[config.mk]
export PLATFORM = asap7
export DESIGN_NAME = hmc_rsp_link_sched_flat
export DESIGN_NICKNAME = d
export VERILOG_FILES = /design/src/rtl/hmc_rsp_link_sched_if.sv /design/src/rtl/hmc_rsp_link_sched.sv /design/src/flat_wrapper.sv
export SDC_FILE = /design/constraint.sdc
export NUM_CORES = 1
export LEC_CHECK = 0
export BUFFER_PORTS_ARGS = -buffer_cell BUFx4_ASAP7_75t_R
export CAP_MARGIN = 20
export CELL_PAD_IN_SITES_DETAIL_PLACEMENT = 0
export CELL_PAD_IN_SITES_GLOBAL_PLACEMENT = 1
export CORE_AREA = 1 1 22.6 22.8
export CORNER = BC
export DETAILED_ROUTE_END_ITERATION = 12
export DIE_AREA = 0 0 23.6 23.8
export PLACE_DENSITY_LB_ADDON = 0.15
export SYNTH_ARGS = -nofsm -noshare
export SYNTH_HDL_FRONTEND = slang
export SYNTH_SLANG_ARGS = --single-unit
[constraint.sdc]
# times in ps, capacitances in fF
create_clock -name clk -period 1710 [get_ports clk]
set_input_delay 171 -clock clk [delete_from_list [all_inputs] [get_ports clk]]
set_output_delay 171 -clock clk [all_outputs]
set_load 0.5 [all_outputs]
[src/rtl/hmc_rsp_link_sched_if.sv]
// Handshake bundle between the vault response requesters / HMC link and the
// response link scheduler. The master side drives requests and link status.
interface hmc_rsp_link_sched_if #(
    parameter int NUM_REQ = 4
);
    localparam int GW = (NUM_REQ > 1) ? $clog2(NUM_REQ) : 1;

    logic [NUM_REQ-1:0]     req_valid;
    logic [NUM_REQ*4-1:0]   req_len;
    logic [NUM_REQ*128-1:0] req_flit;
    logic [NUM_REQ-1:0]     req_ready;
    logic                   tx_valid;
    logic [127:0]           tx_flit;
    logic                   tx_ready;
    logic                   token_ret_valid;
    logic [4:0]             token_ret_cnt;
    logic                   link_active;
    logic [7:0]             tokens_avail;
    logic [GW-1:0]          grant_id;
    logic                   busy;
    logic                   token_err;
    logic                   len_err;

    modport master (
        output req_valid, req_len, req_flit, tx_ready,
               token_ret_valid, token_ret_cnt, link_active,
        input  req_ready, tx_valid, tx_flit, tokens_avail,
               grant_id, busy, token_err, len_err
    );

    modport slave (
        input  req_valid, req_len, req_flit, tx_ready,
               token_ret_valid, token_ret_cnt, link_active,
        output req_ready, tx_valid, tx_flit, tokens_avail,
               grant_id, busy, token_err, len_err
    );
endinterface

[src/rtl/hmc_rsp_link_sched.sv]
// Token-gated round-robin scheduler of vault response packets onto one link TX
// FLIT path. Define HMC_SCHED_PRIO_EN to give requester 0 strict priority.
module hmc_rsp_link_sched #(
    parameter int NUM_REQ     = 4,
    parameter int INIT_TOKENS = 64
) (
    input logic                 clk,
    input logic                 reset,
    hmc_rsp_link_sched_if.slave bus
);
    localparam int         GW       = (NUM_REQ > 1) ? $clog2(NUM_REQ) : 1;
    localparam logic [7:0] TOK_INIT = 8'(INIT_TOKENS);
`ifdef HMC_SCHED_PRIO_EN
    localparam bit PRIO = 1'b1;
`else
    localparam bit PRIO = 1'b0;
`endif

    typedef enum logic {IDLE = 1'b0, XFER = 1'b1} state_t;
    state_t state, state_nxt;

    logic [GW-1:0]      grant_id, rr_ptr, win, scan_idx;
    logic [3:0]         len_q, flit_cnt;
    logic [7:0]         tokens, tok_nxt;
    logic [8:0]         tok_sum;
    logic               token_err, len_err, grant, tok_ovf, hs, last_flit, xfer;
    logic [NUM_REQ-1:0] eligible, len_bad;
    logic [3:0]         len_arr  [NUM_REQ];
    logic [127:0]       flit_arr [NUM_REQ];

    always_comb begin
        for (int i = 0; i < NUM_REQ; i++) begin
            len_arr[i]  = bus.req_len[i*4 +: 4];
            flit_arr[i] = bus.req_flit[i*128 +: 128];
            len_bad[i]  = bus.req_valid[i] && (len_arr[i] == 4'd0 || len_arr[i] > 4'd9);
            eligible[i] = bus.req_valid[i] && !len_bad[i] && bus.link_active
                          && ({4'd0, len_arr[i]} <= tokens);
        end
    end

    // Scan farthest-to-nearest so the requester closest to rr_ptr wins last.
    always_comb begin
        grant    = 1'b0;
        win      = '0;
        scan_idx = '0;
        for (int k = NUM_REQ - 1; k >= 0; k--) begin
            scan_idx = GW'((int'(rr_ptr) + k) % NUM_REQ);
            if (eligible[scan_idx] && !(PRIO && scan_idx == '0)) begin
                grant = 1'b1;
                win   = scan_idx;
            end
        end
        if (PRIO && eligible[0]) begin
            grant = 1'b1;
            win   = '0;
        end
    end

    // Deduction cannot underflow: a grant needs len <= tokens.
    always_comb begin
        tok_sum = {1'b0, tokens};
        if (state == IDLE && grant) tok_sum = tok_sum - {5'd0, len_arr[win]};
        if (bus.token_ret_valid)    tok_sum = tok_sum + {4'd0, bus.token_ret_cnt};
        tok_ovf = (tok_sum > 9'(INIT_TOKENS));
        tok_nxt = tok_ovf ? TOK_INIT : tok_sum[7:0];
    end

    assign xfer      = (state == XFER) && !reset;
    assign hs        = bus.tx_valid && bus.tx_ready;
    assign last_flit = ((flit_cnt + 4'd1) == len_q);

    always_ff @(posedge clk) begin
        if (reset) state <= IDLE;
        else       state <= state_nxt;
    end

    always_comb begin
        state_nxt = state;
        case (state)
            IDLE:    if (grant) state_nxt = XFER;
            XFER:    if (hs && last_flit) state_nxt = IDLE;
            default: state_nxt = IDLE;
        endcase
    end

    always_comb begin
        bus.busy      = xfer;
        bus.tx_valid  = 1'b0;
        bus.tx_flit   = flit_arr[grant_id];
        bus.req_ready = '0;
        if (xfer) begin
            bus.tx_valid            = bus.req_valid[grant_id];
            bus.req_ready[grant_id] = bus.tx_ready;
        end
    end

    always_ff @(posedge clk) begin
        if (reset) begin
            grant_id  <= '0;
            rr_ptr    <= '0;
            len_q     <= 4'd0;
            flit_cnt  <= 4'd0;
            tokens    <= TOK_INIT;
            token_err <= 1'b0;
            len_err   <= 1'b0;
        end else begin
            tokens <= tok_nxt;
            if (tok_ovf) token_err <= 1'b1;
            if (state == IDLE) begin
                if (|len_bad) len_err <= 1'b1;
                if (grant) begin
                    grant_id <= win;
                    len_q    <= len_arr[win];
                    flit_cnt <= 4'd0;
                    // Under priority, requester 0 wins do not disturb the others' rotation.
                    if (!(PRIO && win == '0)) rr_ptr <= GW'((int'(win) + 1) % NUM_REQ);
                end
            end else if (hs) begin
                flit_cnt <= last_flit ? 4'd0 : flit_cnt + 4'd1;
            end
        end
    end

    assign bus.tokens_avail = tokens;
    assign bus.grant_id     = grant_id;
    assign bus.token_err    = token_err;
    assign bus.len_err      = len_err;
endmodule

[src/flat_wrapper.sv]
// flat-port wrapper written by rule: the top's interface ports become plain ports
module hmc_rsp_link_sched_flat 
#(
    parameter int NUM_REQ     = 4,
    parameter int INIT_TOKENS = 64
)
  (clk, reset, bus_req_valid, bus_req_len, bus_req_flit, bus_tx_ready, bus_token_ret_valid, bus_token_ret_cnt, bus_link_active, bus_req_ready, bus_tx_valid, bus_tx_flit, bus_tokens_avail, bus_grant_id, bus_busy, bus_token_err, bus_len_err);
  hmc_rsp_link_sched_if #(.NUM_REQ(NUM_REQ)) bus_i ();
  input logic clk;
  input logic reset;
  input wire logic [$bits(bus_i.req_valid)-1:0] bus_req_valid;
  input wire logic [$bits(bus_i.req_len)-1:0] bus_req_len;
  input wire logic [$bits(bus_i.req_flit)-1:0] bus_req_flit;
  input wire logic [$bits(bus_i.tx_ready)-1:0] bus_tx_ready;
  input wire logic [$bits(bus_i.token_ret_valid)-1:0] bus_token_ret_valid;
  input wire logic [$bits(bus_i.token_ret_cnt)-1:0] bus_token_ret_cnt;
  input wire logic [$bits(bus_i.link_active)-1:0] bus_link_active;
  output wire logic [$bits(bus_i.req_ready)-1:0] bus_req_ready;
  output wire logic [$bits(bus_i.tx_valid)-1:0] bus_tx_valid;
  output wire logic [$bits(bus_i.tx_flit)-1:0] bus_tx_flit;
  output wire logic [$bits(bus_i.tokens_avail)-1:0] bus_tokens_avail;
  output wire logic [$bits(bus_i.grant_id)-1:0] bus_grant_id;
  output wire logic [$bits(bus_i.busy)-1:0] bus_busy;
  output wire logic [$bits(bus_i.token_err)-1:0] bus_token_err;
  output wire logic [$bits(bus_i.len_err)-1:0] bus_len_err;
  assign bus_i.req_valid = bus_req_valid;
  assign bus_i.req_len = bus_req_len;
  assign bus_i.req_flit = bus_req_flit;
  assign bus_i.tx_ready = bus_tx_ready;
  assign bus_i.token_ret_valid = bus_token_ret_valid;
  assign bus_i.token_ret_cnt = bus_token_ret_cnt;
  assign bus_i.link_active = bus_link_active;
  assign bus_req_ready = bus_i.req_ready;
  assign bus_tx_valid = bus_i.tx_valid;
  assign bus_tx_flit = bus_i.tx_flit;
  assign bus_tokens_avail = bus_i.tokens_avail;
  assign bus_grant_id = bus_i.grant_id;
  assign bus_busy = bus_i.busy;
  assign bus_token_err = bus_i.token_err;
  assign bus_len_err = bus_i.len_err;
  hmc_rsp_link_sched #(.NUM_REQ(NUM_REQ), .INIT_TOKENS(INIT_TOKENS)) u_core (.clk(clk), .reset(reset), .bus(bus_i));
endmodule
Yosys cells after proc, flatten, opt, wreduce, memory -nomap -nowiden --
Cells that the tools add are included.
Word-level totals: register bits 23, output and inout bits 146, word-level logic and storage cells 115
Operators by class: $add $sub $neg 7, order comparisons 17, equality and inequality tests 2, multiplexer cells 37, bitwise logic cells 4, reduce and logical (&&, ||, !) cells 40
Operators with widths (count):
- binary-select mux 128 bit (select 2 bit) | 1
- two-way mux 128 bit | 2
- less-or-equal comparator 4 x 8 -> 1 bit | 4
- two-way mux 4 bit | 7
- logical AND 1 bit | 21
- two-way mux 9 bit | 2
- > comparator 4 bit (second input constant) | 4
- logical NOT 4 bit | 4
- less-than comparator 2 x 3 -> 1 bit (second input constant) | 5
- two-way mux 1 bit | 13
- binary-select mux 1 bit (select 2 bit) | 5
- adder 9 x 5 -> 9 bit | 1
- > comparator 9 x 7 -> 1 bit (second input constant) | 1
- subtractor 8 x 4 -> 9 bit | 1
- binary-select mux 4 bit (select 2 bit) | 1
- two-way mux 2 bit | 4
- greater-or-equal comparator 3 bit (second input constant) | 2
- NOT 2 -> 3 bit | 2
- AND reduction 2 bit | 3
- logical NOT 1 bit | 5
- adder 2 x 1 -> 2 bit (second input constant) | 2
- adder 2 bit (second input constant) | 2
- adder 4 x 1 -> 4 bit (second input constant) | 1
- AND 4 bit | 1
- other kinds (10) | 13

Depth between registers and ports, before layout --
Gate-level depths: netlist of run 1.
word-level depth 23, mapped depth 24, gate-level depth less buffers 22

Worst setup path before layout of run 1 --
OpenSTA, ideal clock, no wires.
kind input to register, from in bus_req_len[6], to reg u_core.tokens[0] (netlist: u_core.bus.tokens_avail[0]), setup time 15.1 ps, data arrival time 656.5 ps, data required time 1694.9 ps, setup slack 1038.4 ps, cell stages on the path 21, path through OA211x2 AOI221x1 OA21x2 AOI221x1 NAND2x1 AO221x1 AND3x1 FAx1 INVx1 FAx1 AND3x1 AO21x1 FAx1 FAx1 XOR2x2 AND2x2 XNOR2x2 XNOR2x2 OR3x1 AOI211x1 OA21x2
On the way: longest elaborated chain between the ends 23, elaborated cells on any way between the ends 36, those cells by class add/sub (2); order compare (3); mux (21); bitwise (1); reduce/logical (9)
Ends and longest elaborated chain:
- start: declaration | line flat_wrapper.sv:12 | input wire logic [$bits(bus_i.req_len)-1:0] bus_req_len;
- > comparator 4 bit / logical NOT 4 bit (equally long branches) | line hmc_rsp_link_sched.sv:35 | len_bad[i] = bus.req_valid[i] && (len_arr[i] == 4'd0 || len_arr[i] > 4'd9);
- logical OR 1 bit | line hmc_rsp_link_sched.sv:35
- logical AND 1 bit | line hmc_rsp_link_sched.sv:35
- logical NOT 1 bit | line hmc_rsp_link_sched.sv:36 | eligible[i] = bus.req_valid[i] && !len_bad[i] && bus.link_active
- logical AND 1 bit (2 in a row) | line hmc_rsp_link_sched.sv:36
- logical AND 1 bit | line hmc_rsp_link_sched.sv:37 | && ({4'd0, len_arr[i]} <= tokens);
- binary-select mux 1 bit (select 2 bit) | line hmc_rsp_link_sched.sv:48 | if (eligible[scan_idx] && !(PRIO && scan_idx == '0)) begin
- two-way mux 1 bit (implied by the code) | line hmc_rsp_link_sched.sv:48
- [... 5 more ...]
- binary-select mux 4 bit (select 2 bit) | line hmc_rsp_link_sched.sv:62 | if (state == IDLE && grant) tok_sum = tok_sum - {5'd0, len_arr[win]};
- two-way mux 4 bit (implied by the code) (2 in a row) | line hmc_rsp_link_sched.sv:62
- subtractor 8 x 4 -> 9 bit | line hmc_rsp_link_sched.sv:62
- two-way mux 9 bit (*) | line hmc_rsp_link_sched.sv:62
- adder 9 x 5 -> 9 bit | line hmc_rsp_link_sched.sv:63 | if (bus.token_ret_valid) tok_sum = tok_sum + {4'd0, bus.token_ret_cnt};
- two-way mux 9 bit (*) | line hmc_rsp_link_sched.sv:63
- > comparator 9 x 7 -> 1 bit | line hmc_rsp_link_sched.sv:64 | tok_ovf = (tok_sum > 9'(INIT_TOKENS));
- OR reduction 2 bit (no source line)
- end signal: assignment | line hmc_rsp_link_sched.sv:107 | tokens <= tok_nxt;
- end: declaration | line hmc_rsp_link_sched.sv:24 | logic [7:0] tokens, tok_nxt;
Every way passes the cells marked *; elsewhere a longest branch is shown, timed or not. The select of a mux whose other input is x is not followed. A chain may end at the register's enable or synchronous reset.

Final worst setup path of run 1 --
from in bus_req_len[3], to reg u_core.tokens[4] (netlist: u_core.bus.tokens_avail[4])
The elaborated chain is that of the path after synthesis.

==> reports/qor.yml, run 1 <==
yosys:
  synth_nets: 1719
  synth_seq_cells: 23
  avgSynthCellArea_um2: 0.0960
  yosysMostFrequentCell: "AO21x1"
  synth_ff_type: "DFFHQNx1"
  syn_inst: 1172
  yosysWarnings: 1
  async_reset_ff_share_pct: 0
  synthTopCellsByArea: "AO21x1 22%, AND2x2 21%, OA21x2 14%"
  synthesis.area_um2: 112
  synth_top_area_cell: "AO21x1"
  yosysTopAreaCellShare_pct: 21.7
  synthTopCellsByCount: "279 x AO21x1, 271 x AND2x2, 151 x OA21x2, 131 x OR2x2, 94 x BUFx2"
  yosysUniqueCellTypes: 44
  ys_seq_area_share_pct: 5.96
final_layout:
  stdcell_count: 1933
  layout-drive-gt1-share_pct: 73.5
  final_area_um2: 182
  regArea_um2: 6.75
  area_growth_pct: 61.9
  nNetsFinal: 2321
  multi_input_area_um2: 96.6
  n_fill_cell: 2578
  antenna_cells: 0
critical_path:
  crit_start: "bus_req_len[3]"
  rr_startpoint: "u_core.bus.tokens_avail[3]"
  crit_path_end_kind: "flop"
  crit_path_max_fanout: 8
  required_ps: 1738
  startpoint_type: "primary input"
  crit_type: "in -> reg"
  cp_data_arrival_time_ps: 726
sta:
  drv_slew: 0
  fin_crit_sh_pct: 40.8
  maxSlewHeadroom_pct: 34.7
  tns_ps: 0
  rsz0062_at_grt: "false"
  min_period_ps: 698
  hold_viol: 0
  fin_skew_ps: 1.74
  tightest_slew_ps: 209
  fin_ws_ps: 1012
  finalSetupViolations: 0
  fmax_ghz: 1.43
routing:
  post-route-drc-count: 0
  first_pass_iters: 4
  drtAntennaViolNets: 0
  wl_mm: 6.74
  routedWlPerCell_um: 3.49
  drtIter0Drc: 237
  via_per_inst: 7.25
  vias: 14000
floorplan:
  die_x_um: 23.6
  core.rowCount: 80
  die-height_um: 23.8
  dieArea_um2: 562
  io_pins: 688
  core-area_um2: 465
  start_util_pct: 24.2
cts:
  post-cts-setup-buffers: 0
  cts_made_buffers: 3
  clk_latency_ps: 35
  cts_sinks: 23
  cts_hold_buffers: 0
  clockRootBuffer: "BUFx8"
  htreeDepth: 1
  cts_resized: 0
  cts_tree: "done"
  cts_buffer_depth: 2
  clk_pin_slew_ps: 12
power_and_ir_drop:
  p_total_uw: 304
  p_comb_share_pct: 85.4
  p_per_area_mw_per_mm2: 1670
  p_int_uw: 200
  vdd_ir_drop_max_v: 0.000522
  p_sw_uw: 103
  sw_frac_of_total_pct: 34.1
  total_leakage_power_nw: 139
  clock_power_share_pct: 5.0
  p_seq_share_pct: 9.6
global_route:
  grtUsageTotal_pct: 13.6
  grt_max_degree: 140
  grt_pass1_wl_mm: 9.01
  overflow: 0
  grt_pass1_vias: 12400
job:
  cap_violations: 0
place:
  dp.cells: 1927
  place.port_buffers: 687
  place.gp.congestion: 0.617
  dp_hpwl_mm: 5.60
  post_dp_cell_area_um2: 181
  dpl_worst_slack_ps: 976
hold_path:
  hold_start: "u_core.bus.len_err"
  holdCritPathClass: "reg -> reg"
run_status:
  outcome: "finished clean"
## metal layers
metal / part of all wire [%] / wire, um / global-route usage [%] / vias up
M4: 19 / 1270 / 11.9 / 449
M1: - / - / - / 5243
M5: 11 / 714 / 7.02 / 6
M6: 0.015 / 1 / 0.0218 / 2
M3: 36 / 2420 / 21.3 / 1270
M7: 0 / 0 / 0 / -
M2: 35 / 2340 / 28.1 / 7047
## critical path, stage by stage
cell and delay (ps):
BUFx4 18, OA222x2 26, AOI221x1 19, OA211x2 38, AOI221x1 38, NAND2x2 24, AO221x1 27, OA21x2 16
FAx1 18, INVx1 22, FAx1 44, AND3x1 16, AO21x1 22, FAx1 32, FAx1 24, XOR2x2 28
AND2x2 14, XNOR2x2 20, XNOR2x2 26, OR3x1 27, AOI211x1 25, OA21x2 22
## area by class of cell
cell class | instances | area share (%)
tie cells | 1 | 0.0240
repair buffers | 696 | 39.4
clock buffers | 4 | 0.328
flip-flops and latches | 23 | 3.71
multi-input cells | 1014 | 53.1
well taps | 160 | 2.56
inverters | 35 | 0.937
## per-stage QoR
stage / utilization (%) / hold WS (ps)
finish: 39.1 / 47.4
global route: 39.1 / 49.0
CTS: 39.0 / 47.2
detailed placement: 38.9 / 46.0
global placement: 38.8 / 46.3
floorplan: - / 44.6
## placed cells by master, fill, tap and decap left out, drive strengths merged, types with 2 or more instances in the layout
master	count
AOI221	6
AO22	4
AND4	14
XNOR2	11
NOR2	7
FA	5
OAI21	14
INV	35
AO21	279
BUF	700
AOI21	4
NAND2	18
AO211	2
OR3	17
AOI211	3
DFFHQN	23
AO221	4
AND3	23
AND2	272
OA222	4
OR2	131
OR4	16
AND5	2
NOR3	2
OR5	2
OA21	151
OA211	17
## registers in the layout (all words and copies together) (netlist names)
name	cells
u_core.rr_ptr	2
u_core.bus.len_err	1
u_core.bus.grant_id	2
u_core.state	1
u_core.bus.token_err	1
u_core.len_q	4
u_core.bus.tokens_avail	8
u_core.flit_cnt	4
## cell families after synthesis
logic type | Yosys count | synth area share, %
compound gates | 492 | 43.2
flops | 23 | 5.96
fa+ha+maj | 5 | 0.907
xor+xnor | 12 | 1.71
other cells | 1 | 0.0389
simple gates | 505 | 40.1
buf+inv | 134 | 8.10
## path summary, 6_finish.rpt
check | slack, ps | depth (start not counted) | to
setup reg to reg | 1070 | 21 | u_core.bus.tokens_avail[4]
hold reg to reg | 47 | 2 | u_core.bus.len_err
setup / recovery | 1012 | 22 | u_core.bus.tokens_avail[4]
hold / removal | 47 | 2 | u_core.bus.len_err
## power by group through the flow
stage / Combinational (mW) / Clock (mW) / Sequential, mW
global placement: 0.256 / 0 / 0.0317
global route: 0.269 / 0.0160 / 0.0294
CTS: 0.258 / 0.0153 / 0.0292
detailed placement: 0.257 / 0 / 0.0298
floorplan: 0.156 / 0 / 0.0259
finish: 0.259 / 0.0153 / 0.0291
No activity file was read; power rests on OpenSTA's default activity.
==> run 2: changes to the inputs <==
Settings changed: CORE_AREA 1 1 22.6 22.8 to 1 1 22.7 22.9, DIE_AREA 0 0 23.6 23.8 to 0 0 23.7 23.9.
Clock period 1710 ps to 722 ps, I/O delays scaled along.
==> reports/qor.yml, run 2 (synthesized netlist as in run 1, its figures left out) <==
final_layout:
  regArea_um2: 6.75
  most-common-layout-cells: "687 x BUFx4, 279 x AO21x1, 271 x AND2x2"
  largest_reg_flops: 8
  postLayoutCoreUtil_pct: 38.8
  n_fill_cell: 2570
  multi_input_area_um2: 96.6
  stdcell_count: 1931
  antenna_cells: 0
  area_growth_pct: 61.5
  final_area_um2: 182
  nNetsFinal: 2319
  layout-drive-gt1-share_pct: 73.5
  final_common_cell: "BUFx4"
sta:
  drv_slew: 0
  tightest_slew_ps: 233
  whs_ps: 48.0
  rsz0062_at_grt: "false"
  finalSetupViolations: 0
  fmax_ghz: 1.58
  tns_ps: 0
  min_period_ps: 631
  fin_ws_ps: 90.6
  maxSlewHeadroom_pct: 27.2
  fin_crit_sh_pct: 87.5
  hold_viol: 0
  fin_skew_ps: 1.46
global_route:
  grtUsageTotal_pct: 13.5
  grt_max_degree: 119
  overflow: 0
  grt_pass1_wl_mm: 9.00
  grt_pass1_vias: 12600
routing:
  post-route-drc-count: 0
  wl_mm: 6.73
  vias: 14100
  first_pass_iters: 4
  routedWlPerCell_um: 3.49
  drtIter0Drc: 232
  via_per_inst: 7.30
  drtAntennaViolNets: 0
power_and_ir_drop:
  total_leakage_power_nw: 138
  p_per_area_mw_per_mm2: 3980
  p_total_uw: 722
  vdd_ir_drop_max_v: 0.00142
place:
  post_dp_cell_area_um2: 181
  dp_hpwl_mm: 5.62
  dpl_worst_slack_ps: 91.1
  place.gp.congestion: 0.616
  dp.cells: 1927
  place.port_buffers: 687
critical_path:
  reg2reg_to: "u_core.bus.tokens_avail[2]"
  crit_path_max_fanout: 17
  regToRegSetupSlack_ps: 91
  critPathSlowestCell: "DFFHQNx1"
  cpLargestDelayFamily: "compound AO/OA/AOI/OAI gates"
  max_stage_delay_ps: 78
  path_buf_inv: 1
  crit_start: "u_core.bus.tokens_avail[3]"
  crit_path_cell_trace: "OA222x2 -> AOI221x1 -> OA211x2 -> AOI221x1 -> NAND2x1 -> AO221x1 -> AND3x1 -> FAx1 -> INVx1 -> FAx1 -> AND3x1 -> AO21x1 -> FAx1 -> FAx1 -> XOR2x2 -> AND2x2 -> XNOR2x2 -> XNOR2x2 -> OR3x1 -> AOI211x1 -> OA21x2"
  startpoint_type: "flop"
  cp.depth: 21
  cp-endpoint: "u_core.bus.tokens_avail[2]"
  required_ps: 751
  crit_top_cell: "FAx1"
  crit_path_end_kind: "flop"
  rr_startpoint: "u_core.bus.tokens_avail[3]"
  r2r_cells: 21
  cp_data_arrival_time_ps: 660
  crit_type: "reg -> reg"
cts:
  cts_resized: 0
  cts_sinks: 23
  cts_tree: "done"
  cts_hold_buffers: 0
  cts_buffer_depth: 2
  clk_pin_slew_ps: 13
  clk_latency_ps: 35
  cts_made_buffers: 3
  post-cts-setup-buffers: 0
  clockRootBuffer: "BUFx8"
  htreeDepth: 1
floorplan:
  dieArea_um2: 566
  io_pins: 688
  core-area_um2: 468
  die_x_um: 23.7
  core.rowCount: 80
  die-height_um: 23.9
  start_util_pct: 24.0
hold_path:
  hold_start: "u_core.bus.len_err"
  holdCritPathClass: "reg -> reg"
run_status:
  outcome: "finished clean"
job:
  cap_violations: 0
-- run 2: cell count changes in the layout (fill, tap and decap cells not counted) --
cell     before  now
BUFx16f       3    1
BUFx12        0    1
BUFx2         1    0
-- run 2: power by group --
part	internal [mW]	switching, mW	leakage, nW
logic	0.394	0.212	133
registers	0.0560	0.0152	3.82
clock network	0.0282	0.0162	0.685
-- run 2: worst min path at each step --
stage,to,cells past startpoint
2_1_floorplan,u_core.bus.len_err,2
3_3_place_gp,u_core.bus.len_err,2
3_5_place_dp,u_core.bus.len_err,2
4_1_cts,u_core.bus.len_err,2
5_1_grt,u_core.bus.len_err,2
6_report,u_core.bus.len_err,2
-- run 2: area by class of cell --
type | instances | share of cell area, %
Clock buffer | 4 | 0.417
Tie cell | 1 | 0.0241
Sequential cell | 23 | 3.72
Multi-Input combinational cell | 1014 | 53.2
Tap cell | 160 | 2.57
Timing Repair Buffer | 694 | 39.1
Inverter | 35 | 0.939
-- run 2: routing by layer --
metal | track usage [%] | vias up | wire [um]
M1 | - | 5240 | -
M2 | 28.2 | 7150 | 2320
M3 | 21.1 | 1258 | 2400
M4 | 11.1 | 445 | 1270
M5 | 7.13 | 6 | 740
M6 | 0 | 0 | 0
M7 | 0 | - | 0
-- run 2: worst min-delay path, cell delays in order, from the launching register on --
cell      delay (ps)
DFFHQNx1          39
OA21x2            15
NOR2x1             6
==> run 3: changes to the inputs <==
--- a/config.mk
+++ b/config.mk
@@ -15,3 +15,3 @@
 export DIE_AREA = 0 0 23.7 23.9
-export PLACE_DENSITY_LB_ADDON = 0.15
+export PLACE_DENSITY_LB_ADDON = 0.1
 export SYNTH_ARGS = -nofsm -noshare
==> constraint.sdc (replaced) <==
# times in ps, capacitances in fF
create_clock -name clk -period 722 [get_ports clk]
set_input_delay 36.1 -clock clk [delete_from_list [all_inputs] [get_ports clk]]
set_output_delay 36.1 -clock clk [all_outputs]
set_load 0.5 [all_outputs]
==> reports/qor.yml, run 3 (synthesized netlist as in run 1, its figures left out) <==
power_and_ir_drop:
  vdd_ir_drop_max_v: 0.00103
  sw_frac_of_total_pct: 32.4
  clock_power_share_pct: 6.3
  p_sw_uw: 230
  total_leakage_power_nw: 139
  p_seq_share_pct: 9.4
  p_per_area_mw_per_mm2: 3890
  p_int_uw: 480
  p_comb_share_pct: 84.3
sta:
  tns_ps: 0
  finalSetupViolations: 0
  hold_viol: 0
  maxSlewHeadroom_pct: 30.4
  tightest_slew_ps: 223
  drv_slew: 0
  rsz0062_at_grt: "false"
  fin_skew_ps: 2.15
  fmax_ghz: 1.58
  min_period_ps: 633
  fin_crit_sh_pct: 87.7
job:
  cap_violations: 0
global_route:
  grt_pass1_wl_mm: 8.35
  grt_pass1_vias: 12500
  grt_max_degree: 163
  overflow: 0
  grtUsageTotal_pct: 12.3
routing:
  drtIter0Drc: 217
  via_per_inst: 6.93
  drtAntennaViolNets: 0
  post-route-drc-count: 0
  first_pass_iters: 4
  routedWlPerCell_um: 3.19
  wl_mm: 6.16
  vias: 13400
critical_path:
  crit_top_cell: "FAx1"
  crit_path_max_fanout: 17
  critPathSlowestCell: "DFFHQNx1"
  cp_data_arrival_time_ps: 663
  r2r_cells: 21
  crit_start: "u_core.bus.tokens_avail[3]"
  required_ps: 752
  crit_path_end_kind: "flop"
  startpoint_type: "flop"
  reg2reg_to: "u_core.bus.tokens_avail[1]"
  max_stage_delay_ps: 76
  cpLargestDelayFamily: "compound AO/OA/AOI/OAI gates"
  rr_startpoint: "u_core.bus.tokens_avail[3]"
  regToRegSetupSlack_ps: 89
  crit_path_cell_trace: "OA222x2 -> AOI221x1 -> OA211x2 -> AOI221x1 -> NAND2x1 -> AO221x1 -> AND3x1 -> FAx1 -> INVx1 -> FAx1 -> AND3x1 -> AO21x1 -> FAx1 -> FAx1 -> XOR2x2 -> AND2x2 -> XNOR2x2 -> XNOR2x2 -> OR3x1 -> AOI211x1 -> OA21x2"
  crit_type: "reg -> reg"
  path_buf_inv: 1
hold_path:
  holdCritPathClass: "in -> reg"
  hold_path_end: "u_core.flit_cnt[2]"
  hold_start: "reset"
  holdPathStages: 2
cts:
  cts_hold_buffers: 0
  cts_sinks: 23
  cts_resized: 0
  clockRootBuffer: "BUFx8"
  clk_pin_slew_ps: 14
  cts_buffer_depth: 2
  clk_latency_ps: 36
  htreeDepth: 1
  cts_tree: "done"
  post-cts-setup-buffers: 0
  cts_made_buffers: 3
final_layout:
  final_common_cell: "BUFx4"
  layout-drive-gt1-share_pct: 73.5
  antenna_cells: 0
  area_growth_pct: 62.3
  largest_reg_flops: 8
  final_area_um2: 183
  most-common-layout-cells: "687 x BUFx4, 279 x AO21x1, 271 x AND2x2"
  postLayoutCoreUtil_pct: 39.0
  nNetsFinal: 2321
  stdcell_count: 1933
place:
  dp.cells: 1928
  place.gp.congestion: 0.596
  dp_hpwl_mm: 5.15
  post_dp_cell_area_um2: 182
  place.port_buffers: 687
floorplan:
  die_x_um: 23.7
  io_pins: 688
  core.rowCount: 80
  core-area_um2: 468
  start_util_pct: 24.0
  dieArea_um2: 566
  die-height_um: 23.9
run_status:
  outcome: "finished clean"
run 3: cell count changes in the layout (fill, tap and decap cells not counted):
cell	change
BUFx16f	+3
BUFx3	-3
BUFx6f	+2
run 3: worst max-delay path by stage:
stage,to,slack [ps],cells past startpoint
2_1_floorplan,u_core.bus.tokens_avail[0],153,22
3_3_place_gp,u_core.bus.tokens_avail[2],94,21
3_5_place_dp,u_core.bus.tokens_avail[1],89,21
4_1_cts,u_core.bus.tokens_avail[1],94,21
5_1_grt,u_core.bus.tokens_avail[2],66,21
6_report,u_core.bus.tokens_avail[1],89,21
run 3: per-layer routing:
| metal | part of all wire [%] | global-route usage [%] | wire [um] | vias up |
|---|---|---|---|---|
| M1 | - | - | - | 5244 |
| M2 | 31 | 22.4 | 1920 | 6663 |
| M3 | 39 | 21.7 | 2420 | 1022 |
| M4 | 17 | 9.96 | 1060 | 473 |
| M5 | 12 | 7.42 | 758 | 2 |
| M6 | 0 | 0 | 0 | 0 |
| M7 | 0 | 0 | 0 | - |
run 3: power by group through the flow:
stage               clock network [mW]  registers (mW)  logic (mW)
finish                          0.0445          0.0667       0.598
global route                    0.0462          0.0675       0.624
CTS                             0.0453          0.0668       0.602
detailed placement                   0          0.0683       0.600
global placement                     0          0.0740       0.594
floorplan                            0          0.0613       0.369
run 3: metrics by stage:
stage | hold WS [ps] | power [mW] | setup WS (ps)
final | 19.9 | 0.710 | 88.9
after CTS | 19.5 | 0.714 | 94.1
after global placement | 46.4 | 0.668 | 93.5
after floorplan | 44.6 | 0.430 | 153
after global routing | 19.9 | 0.738 | 65.7
after detailed placement | 45.4 | 0.668 | 89.4
run 3: area by class of cell:
type                            instances  area [um^2]
Clock buffer                            4        0.758
Inverter                               35         1.71
Tie cell                                1       0.0437
Fill cell                            2590          285
Timing Repair Buffer                  696         72.1
Sequential cell                        23         6.75
Tap cell                              160         4.67
Multi-Input combinational cell       1014         96.6
